File: src/rtl/inst_fetch_unit.sv
// rtl/inst_fetch_unit.sv - RV64 instruction fetch with credit-limited requests and redirect flush
//
// Sequential fetch PC generator feeding a pipelined instruction memory. Returned
// words are queued with their PCs in an in-order FIFO and presented to decode.
// Ports:
//   clk, rstn                       clock, asynchronous active-low reset
//   redirect_valid, redirect_pc     taken branch/jump: flush and restart fetch
//   imem_req_valid/ready/addr       request channel to instruction memory
//   imem_resp_valid/data            in-order response channel (never stalls)
//   inst_valid/ready, inst, inst_pc FIFO head to decode

module inst_fetch_unit #(
    parameter int          DEPTH    = 4,
    parameter logic [63:0] PC_RESET = 64'h0
) (
    input  logic        clk,
    input  logic        rstn,
    input  logic        redirect_valid,
    input  logic [63:0] redirect_pc,
    output logic        imem_req_valid,
    input  logic        imem_req_ready,
    output logic [63:0] imem_req_addr,
    input  logic        imem_resp_valid,
    input  logic [31:0] imem_resp_data,
    output logic        inst_valid,
    input  logic        inst_ready,
    output logic [31:0] inst,
    output logic [63:0] inst_pc
);
    localparam int CW = $clog2(DEPTH + 1);
    localparam int AW = $clog2(DEPTH);

    typedef enum logic {
        RUN   = 1'b0,
        FLUSH = 1'b1
    } state_t;

    state_t        state, state_next;
    logic [CW-1:0] outstanding, occ, drop_cnt, drop_next;
    logic [63:0]   fetch_pc;
    logic [AW-1:0] wr_ptr, rd_ptr, pc_wr_ptr, pc_rd_ptr;
    logic [31:0]   data_mem    [DEPTH];
    logic [63:0]   inst_pc_mem [DEPTH];
    logic [63:0]   req_pc_mem  [DEPTH];
    logic          accept, resp_live, pop;
    logic [CW:0]   credit_used;

    // Every accepted request reserves a FIFO slot, so responses can never overflow.
    assign credit_used    = {1'b0, outstanding} + {1'b0, occ};
    assign imem_req_valid = rstn && (state == RUN) && !redirect_valid
                            && (credit_used < (CW+1)'(DEPTH));
    assign imem_req_addr  = fetch_pc;
    assign accept         = imem_req_valid && imem_req_ready;

    // A response in a redirect cycle, or while stale ones remain, is discarded.
    assign resp_live  = imem_resp_valid && !redirect_valid && (drop_cnt == '0);
    assign inst_valid = (occ != '0);
    assign pop        = inst_valid && inst_ready && !redirect_valid;
    assign inst       = inst_valid ? data_mem[rd_ptr]    : '0;
    assign inst_pc    = inst_valid ? inst_pc_mem[rd_ptr] : '0;

    always_ff @(posedge clk or negedge rstn) begin
        if (!rstn) begin
            state    <= RUN;
            drop_cnt <= '0;
        end else begin
            state    <= state_next;
            drop_cnt <= drop_next;
        end
    end

    // outstanding only counts live requests; on redirect they all move into
    // drop_cnt, so stale responses are accounted for there and nowhere else.
    always_comb begin
        state_next = state;
        drop_next  = drop_cnt;
        if (redirect_valid) begin
            drop_next  = drop_cnt + outstanding - CW'(imem_resp_valid);
            state_next = (drop_next != '0) ? FLUSH : RUN;
        end else if (imem_resp_valid && (drop_cnt != '0)) begin
            drop_next = drop_cnt - CW'(1);
            if (drop_next == '0) begin
                state_next = RUN;
            end
        end
    end

    always_ff @(posedge clk or negedge rstn) begin
        if (!rstn) begin
            fetch_pc    <= PC_RESET;
            outstanding <= '0;
            occ         <= '0;
            wr_ptr      <= '0;
            rd_ptr      <= '0;
            pc_wr_ptr   <= '0;
            pc_rd_ptr   <= '0;
        end else if (redirect_valid) begin
            fetch_pc    <= {redirect_pc[63:2], 2'b00};
            outstanding <= '0;
            occ         <= '0;
            wr_ptr      <= '0;
            rd_ptr      <= '0;
            pc_wr_ptr   <= '0;
            pc_rd_ptr   <= '0;
        end else begin
            if (accept) begin
                fetch_pc  <= fetch_pc + 64'd4;
                pc_wr_ptr <= pc_wr_ptr + AW'(1);
            end
            if (resp_live) begin
                wr_ptr    <= wr_ptr + AW'(1);
                pc_rd_ptr <= pc_rd_ptr + AW'(1);
            end
            if (pop) begin
                rd_ptr <= rd_ptr + AW'(1);
            end
            outstanding <= outstanding + CW'(accept) - CW'(resp_live);
            occ         <= occ + CW'(resp_live) - CW'(pop);
        end
    end

    // Storage needs no reset: nothing is read before it is written.
    // Responses arrive at least a cycle after acceptance, so the PC slot read
    // here was written in an earlier cycle.
    always_ff @(posedge clk) begin
        if (accept) begin
            req_pc_mem[pc_wr_ptr] <= fetch_pc;
        end
        if (resp_live) begin
            data_mem[wr_ptr]    <= imem_resp_data;
            inst_pc_mem[wr_ptr] <= req_pc_mem[pc_rd_ptr];
        end
    end

endmodule

File: config.mk
export PLATFORM = asap7
export DESIGN_NAME = inst_fetch_unit
export DESIGN_NICKNAME = d
export VERILOG_FILES = /design/src/rtl/inst_fetch_unit.sv
export SDC_FILE = /design/constraint.sdc
export NUM_CORES = 1
export LEC_CHECK = 0
export ABC_CLOCK_PERIOD_IN_PS = 850
export BUFFER_PORTS_ARGS = -buffer_cell BUFx4_ASAP7_75t_R
export CORE_ASPECT_RATIO = 1.5
export CORE_MARGIN = 1
export CORE_UTILIZATION = 65
export CORNER = BC
export DETAILED_ROUTE_END_ITERATION = 10
export PLACE_DENSITY = 0.87
export SYNTH_ARGS = -nofsm -noshare
export SYNTH_HDL_FRONTEND = slang
export SYNTH_SLANG_ARGS = --single-unit
export TNS_END_PERCENT = 1
File: constraint.sdc
# times in ps, capacitances in fF
create_clock -name clk -period 850 [get_ports clk]
set_input_delay 0 -clock clk [delete_from_list [all_inputs] [get_ports clk]]
set_output_delay 0 -clock clk [all_outputs]
set_load 5 [all_outputs]
# After elaboration in Yosys (flattened, before gate mapping)
# Memory sizes are Yosys's and may differ from the RTL's.
# Cells that the tools add are included.
[totals]
ff_bits = 82
mem_bits_rw = 640
output_inout_bits = 162
mem_count = 3
[memory_table]
columns = ["name", "words", "width", "read_ports", "rd_ports_with_merged_regs", "wr", "line_no", "source"]
rows = [
  ["inst_pc_mem", 4, 64, 1, 0, 1, "43", "logic [63:0] inst_pc_mem [DEPTH];"],
  ["req_pc_mem", 4, 64, 1, 0, 1, "44", "logic [63:0] req_pc_mem [DEPTH];"],
  ["data_mem", 4, 32, 1, 0, 1, "42", "logic [31:0] data_mem [DEPTH];"],
]
[classes]
add_sub_neg = 13
order_cmp = 1
n_mux = 24
bitwise = 1
reduce_logical = 21
[ops]
columns = ["operator", "n"]
rows = [
  ["64-bit two-way mux", 3],
  ["64-bit by 3-bit adder with 64-bit output, second input constant", 1],
  ["32-bit two-way mux", 1],
  ["2-bit two-way mux", 8],
  ["3-bit two-way mux", 4],
  ["2-bit nonzero test", 5],
  ["1-bit logical AND", 9],
  ["3-bit nonzero test", 3],
  ["3-bit by 1-bit subtractor with 3-bit output", 3],
  ["2-bit by 1-bit adder with 2-bit output, second input constant", 4],
  ["1-bit two-way mux", 8],
  ["3-bit by 1-bit adder with 3-bit output", 2],
  ["3-bit logical NOT", 2],
  ["3-bit by 3-bit adder with 4-bit output", 1],
  ["4-bit by 3-bit less-than comparator with 1-bit output, second input constant", 1],
  ["3-bit adder", 1],
  ["3-bit by 1-bit subtractor with 3-bit output, second input constant", 1],
  ["2-bit AND reduction", 1],
  ["1-bit logical NOT", 1],
  ["1-bit inverter", 1],
]

# Logic depth before layout (Yosys ltp)
# Gate-level depths: netlist of the first run.
[depth]
ltp_word = 8
ltp_mapped = 11
depth_no_buf = 9

# Worst setup path before layout of the first run
# OpenSTA, ideal clock, no wires.
[synth_path]
kind = "reg2reg"
startpoint = "register outstanding[1]"
endpoint = "register outstanding[2]"
setup_ps = 14.6
t_arrival_ps = 329.8
setup_slack_ps = 505.6
path_stages_with_launch = 12
n_path_buf = 2
synth_period_minus_slack_ps = 344.4
cell_sequence = "DFFASRHQNx1 -> AO211x2 -> AND5x2 -> NAND2x1 -> BUFx2 -> BUFx2 -> NAND2x1 -> AOI21x1 -> FAx1 -> XNOR2x2 -> XNOR2x2 -> AND2x2"
[synth_via]
elab_chain_cells = 7
[synth_rtl]
columns = ["element", "line_no", "source"]
rows = [
  ["from (decl)", "39", "logic [CW-1:0] outstanding, occ, drop_cnt, drop_next;"],
  ["from (signal assigned)", "117", "outstanding <= outstanding + CW'(accept) - CW'(resp_live);"],
  ["3-bit by 3-bit adder with 4-bit output", "49", "assign credit_used = {1'b0, outstanding} + {1'b0, occ};"],
  ["4-bit by 3-bit less-than comparator with 1-bit output", "51", "&& (credit_used < (CW+1)'(DEPTH));"],
  ["1-bit logical AND", "51", ""],
  ["via imem_req_valid", "20", "output logic imem_req_valid,"],
  ["1-bit logical AND", "53", "assign accept = imem_req_valid && imem_req_ready;"],
  ["3-bit by 1-bit adder with 3-bit output", "117", ""],
  ["3-bit by 1-bit subtractor with 3-bit output", "117", ""],
  ["3-bit two-way mux", "97", "end else if (redirect_valid) begin"],
]
# The timed path passes the listed nets, and every way through them passes these cells.
# A chain may end at the register's enable or synchronous reset.

# Final worst setup path of the first run
[layout_path]
startpoint = "register outstanding[1]"
endpoint = "memory req_pc_mem[2][49]"
[layout_via]
elab_chain_cells = 6
[layout_rtl]
columns = ["element", "line_no", "source"]
rows = [
  ["3-bit by 3-bit adder with 4-bit output", "49", ""],
  ["4-bit by 3-bit less-than comparator with 1-bit output", "51", ""],
  ["1-bit logical AND", "51", ""],
  ["1-bit logical AND", "53", ""],
  ["1-bit two-way mux", "126", "if (accept) begin"],
  ["1-bit two-way mux (not written as such)", "127", "req_pc_mem[pc_wr_ptr] <= fetch_pc;"],
  ["to (decl)", "44", ""],
]
# No other way between the ends.

==> flow_summary.ini, run 1 <==
[sta]
layout_setup_ws_ps = 387
min_period_over_period_pct = 54.5
drv_slew = 0
hold_viol_final = 0
setup_tns_ps = 0
rsz0062_at_grt = no
slew_headroom_pct = 11.1
fin_crit_ps = 463
holdWs_ps = 6.26
setup_violations = 0
fmax_ghz = 2.16
worst_slew_pin_slew_ps = 284
fin_skew_ps = 8.56

[critical_path]
crit_type = register to register
start_kind = register
critPathMaxStageDelay_ps = 80
path_max_fanout = 75
cp_slowest_cell = OR3x4
worst_ep_arrival_time_ps = 523
required_ps = 910
path_cells = AO211x2, AND5x2, NAND2x1, BUFx3, OR3x4, BUFx3, NAND2x1, OA21x2
end_kind = register

[grt]
grt_pass1_vias = 32300
grt_max_degree = 377
grt_pass1_wl_um = 16400
grt-ovfl-total = 0
grt_usage_pct = 14.3

[logic_synthesis]
seq_area_frac_synth_pct = 43.5
syn_avg_cell_area_um2 = 0.127
netlist_instances = 3839
synth_top_area_cell = DFFHQNx1
synth_area_um2 = 488
synth_xor_area_share_pct = 0.722
synthTopCellsByArea = DFFHQNx1, OA21x2, NAND2x1
synthAdderAreaFrac_pct = 0.125
yosys.area_share.simple_pct = 20.9
ys_types = 42
synth_top_area_share_pct = 37.2
synth_compound_area_share_pct = 26.5
ys_ff_latch = 704
synth_comb_area_leader = compound AO/OA/AOI/OAI gates
yosysWarnings = 1

[placed_design]
placed_cell_area_um2 = 505
io_buffers = 257
dp_hpwl_um = 5830
dp_cells = 4142
routabilityCongestion = 0.549
place_ws_ps = 404

[drt]
drt-initial-drc-count = 775
drtPass1Iterations = 5
wl_per_cell_um = 2.25
avgViaCountPerCell = 7.65
postRouteAntennaNets = 0
drt_wl_total_um = 10600
drc_errors = 0
vias = 36000

[floorplanning]
die_w_um = 24.4
start_util_pct = 65.3
die_height_um = 35.6
dieArea_um2 = 867
ios = 264
rows = 124
design.core.area_um2 = 748

[outcome]
outcome = completed

[finish]
n_antenna_cell = 0
synthToLayoutAreaGrowth_pct = 14.3
fillers = 3341
stdcell_count = 4711
fin_area_um2 = 558
layout-drive-gt1-share_pct = 44.7
layout.nets = 4545
layout_commonest_cell = NAND2x1
mostFrequentLayoutCells = NAND2x1, DFFHQNx1, OA21x2

[power_and_ir_drop]
power_density_nw_per_um2 = 8880
leakage_nw = 375
vdd_drop_max_v = 0.00423

[clocking]
numClockSinks = 704
cts.path.max_buffers = 3
cts_buffers = 34
clkTransAtPathRegs_ps = 21
clk_latency_ps = 74
cts_max_level = 2
cts_root_buf = BUFx8
cts_tree = built

[hold_path]
hold_path.class = input pin to asynchronous set/reset pin

[flow_run]
cap_violations = 0
[per-layer routing]
| metal | GRT usage, % | vias to the layer above | wire length [µm] |
|---|---|---|---|
| M4 | 3.60 | 215 | 1490 |
| M6 | 0 | 0 | 0 |
| M2 | 34.0 | 19300 | 3660 |
| M3 | 29.9 | 2726 | 5240 |
| M5 | 2.13 | 2 | 211 |
| M7 | 0 | - | 0 |
| M1 | - | 13700 | - |
[through the flow]
stage / utilization [%] / power (mW)
global route: 74.6 / 5.08
global placement: 67.5 / 3.98
finish: 74.6 / 4.96
detailed placement: 67.5 / 4.00
floorplan: - / 3.52
CTS: 74.4 / 4.93
[final timing paths]
kind                                                   from                       endpoint  slack (ps)  cells after the start
worst max-delay path               outstanding[1]$_DFF_PN0_    req_pc_mem[2][49]$_DFFE_PP_         387                      8
worst min-delay path                                   rstn  imem_req_addr[18]$_DFFE_PN0P_           6                      6
worst max register to register     outstanding[1]$_DFF_PN0_    req_pc_mem[2][49]$_DFFE_PP_         387                      8
worst min register to register  req_pc_mem[3][37]$_DFFE_PP_    req_pc_mem[3][37]$_DFFE_PP_          45                      2
max in group asynchronous                              rstn  imem_req_addr[58]$_DFFE_PN0P_         731                      7
min in group clk                            redirect_pc[58]  imem_req_addr[58]$_DFFE_PN0P_           7                      8
[Yosys cell counts, drive strengths merged]
| library cell | count |
|---|---|
| DFFASRHQN | 80 |
| XOR2 | 4 |
| AO221 | 11 |
| AND4 | 6 |
| NOR2 | 154 |
| XNOR2 | 18 |
| AOI21 | 3 |
| INV | 404 |
| OR3 | 40 |
| TIELO | 1 |
| OR2 | 142 |
| AND3 | 17 |
| AO21 | 322 |
| TIEHI | 1 |
| OA222 | 2 |
| OA211 | 256 |
| AND2 | 91 |
| AO211 | 1 |
| NAND2 | 637 |
| AO31 | 2 |
| AOI211 | 1 |
| AO222 | 5 |
| OA31 | 1 |
| OR5 | 13 |
| OR4 | 34 |
| AO32 | 25 |
| NOR3 | 6 |
| OA21 | 606 |
| AO22 | 6 |
| AOI22 | 3 |
| BUF | 307 |
| DFFHQN | 624 |
| NAND3 | 1 |
| OAI21 | 8 |
| AND5 | 4 |
| FA | 3 |
[power by group]
part	switching, mW	total (mW)	internal (mW)	leakage (nW)
clock	0.437	0.897	0.460	14.3
sequential	0.159	1.82	1.66	98.0
combinational	1.07	2.24	1.17	263
[worst max-delay path: cells and delay by family (launching register included)]
kind,cells,cell delay [ps]
buffers and inverters,2,94
AO/OA/AOI/OAI,2,51
flip-flops,1,63
AND/OR/NAND/NOR,4,189
[what timing repair did]
action,CTS,global route
hold endpoints to repair,283,1
resized for setup,0,0
setup buffers,0,0
hold buffers,507,1
[sequential cells by signal, summed over array words and instances (netlist names)]
name           cells
imem_req_addr     62
rd_ptr             2
outstanding        3
occ                3
pc_rd_ptr          2
req_pc_mem       248
state              1
wr_ptr             2
inst_pc_mem      248
data_mem         128
pc_wr_ptr          2
drop_cnt           3
[logic make-up after synthesis]
| group | Yosys count |
|---|---|
| and+or+nand+nor | 1145 |
| other | 2 |
| DFF | 704 |
| AOI/OAI and AO/OA | 1252 |
| xor gates and xnor gates | 22 |
| adders and majority gates | 3 |
| buffers and inverters | 711 |
[final cells by class]
class	count	area (µm²)	area share, %
multi-input combinational	2422	236	42.3
sequential	704	212	38.0
inverter	404	17.7	3.17
timing repair buffer	790	66.6	11.9
clock inverter	9	1.08	0.193
tie	84	3.67	0.658
tap	248	7.23	1.30
clock buffer	50	13.7	2.45
Note: power is estimated with default switching activity, not from simulation.
==> run 2, diff against run 1 <==
Settings changed: ABC_CLOCK_PERIOD_IN_PS 850 to 434, CORE_UTILIZATION 65 to 61, PLACE_DENSITY 0.87 to 0.82.
Clock period 850 ps to 434 ps, I/O delays scaled along.
==> flow_summary.ini, run 2 (synthesis results as in run 1) <==
[sta]
drv_slew = 0
setup_violations = 0
worst_slew_pin_slew_ps = 250
fin_skew_ps = 9.56
fin_crit_ps = 354
rsz0062_at_grt = no
min_period_over_period_pct = 81.6
hold_viol_final = 0
setup_tns_ps = 0
slew_headroom_pct = 21.8
fmax_ghz = 2.82

[clocking]
cts_setup_buffers = 0
cts_max_level = 2
cts_root_buf = BUFx8
cts.path.max_buffers = 3
clk_latency_ps = 75
cts_buffers = 34
clkTransAtPathRegs_ps = 22
hold_buffers = 517
cts_tree = built
cts_resized = 0
numClockSinks = 704

[drt]
avgViaCountPerCell = 7.52
drtPass1Iterations = 7
drt_wl_total_um = 10400
drt-initial-drc-count = 826
vias = 35800
postRouteAntennaNets = 0
drc_errors = 0
wl_per_cell_um = 2.19

[finish]
layout_commonest_cell = NAND2x1
n_antenna_cell = 0
fin_util_pct = 70.5
layout.nets = 4582
layout-drive-gt1-share_pct = 45.1
stdcell_count = 4759
reg_top3 = inst_pc_mem: 248 flops, req_pc_mem: 248 flops, data_mem: 128 flops
synthToLayoutAreaGrowth_pct = 15.0
mostFrequentLayoutCells = NAND2x1, DFFHQNx1, OA21x2
fin_area_um2 = 562

[critical_path]
required_ps = 501
path_max_fanout = 33
worst_ep_arrival_time_ps = 421
critical-path-top-delay-family = simple AND/OR/NAND/NOR gates
critPathMaxStageDelay_ps = 63
crit_type = register to register
end_kind = register
crit_buf_inv = 3
path_cells = AO211x2, AND5x2, NAND2x1, BUFx3, AND2x2, AO22x1, BUFx2, OR3x1, BUFx2
start_kind = register
cp_slowest_cell = DFFASRHQNx1
crit_top_cell = BUFx2

[placed_design]
dp_hpwl_um = 6130
routabilityCongestion = 0.548
io_buffers = 257
placed_cell_area_um2 = 509
dp_cells = 4180

[floorplanning]
dieArea_um2 = 920
design.core.area_um2 = 797
ios = 264
die_height_um = 36.7
rows = 128
start_util_pct = 61.3
die_w_um = 25.1

[grt]
grt_max_degree = 107
grt-ovfl-total = 0
grt_usage_pct = 13.2
grt_pass1_vias = 32100
grt_pass1_wl_um = 16300

[power_and_ir_drop]
vdd_drop_max_v = 0.00845
p_total_mw = 9.64
leakage_nw = 380
power_density_nw_per_um2 = 17200

[flow_run]
cap_violations = 0

[hold_path]
hold_path.class = input pin to register

[outcome]
outcome = completed
==> run 2: cell count changes in the layout (fill, tap and decap cells not counted), sizes merged <==
cell / change
BUF: +41
INV: -2
CKINVDC: +1
==> run 2: metrics by stage <==
stage	hold WS, ps	setup slack (ps)
floorplan	-16.9	89.6
global placement	11.0	116
detailed placement	10.8	116
CTS	0.207	83.4
global route	0.550	70.1
finish	1.96	79.8
==> run 2: area by class of cell <==
class	instances	area, µm²
multi-input combinational	2422	236
inverter	404	17.7
sequential	704	212
tie	84	3.67
timing repair buffer	827	69.9
tap	256	7.46
clock inverter	8	1.18
clock buffer	54	13.6
fill	3802	235
==> run 2: final timing paths <==
kind,slack [ps],start,end,cells past startpoint
min in group asynchronous,3,rstn,imem_req_addr[16]$_DFFE_PN0P_,6
hold reg to reg,45,req_pc_mem[3][52]$_DFFE_PP_,req_pc_mem[3][52]$_DFFE_PP_,2
hold / removal,2,redirect_pc[16],imem_req_addr[16]$_DFFE_PN0P_,7
setup reg to reg,80,outstanding[1]$_DFF_PN0_,imem_req_addr[63]$_DFFE_PN0P_,9
setup / recovery,80,outstanding[1]$_DFF_PN0_,imem_req_addr[63]$_DFFE_PN0P_,9
max in group asynchronous,305,rstn,imem_req_addr[57]$_DFFE_PN0P_,7
==> run 2: per-layer routing <==
metal	GRT usage [%]	part of all wire [%]	vias up	wire, µm
M7	0	0	-	0
M6	0	0	0	0
M5	2.04	2.0	0	205
M4	3.27	13	189	1320
M3	26.8	48	2558	5020
M2	32.3	37	19200	3860
M1	-	-	13800	-
==> run 2: worst reg2reg max path: cells and delay by family, from the launching register on <==
kind	cells	stage delay, ps
and+or+nand+nor	4	142
buffers and inverters	3	68
AOI/OAI and AO/OA	2	76
DFF	1	63
==> run 2: where the power goes <==
| group | internal [mW] | leakage [nW] | switching (mW) |
|---|---|---|---|
| combinational | 2.25 | 268 | 2.09 |
| clock | 0.876 | 13.9 | 0.857 |
| sequential | 3.26 | 98.0 | 0.314 |
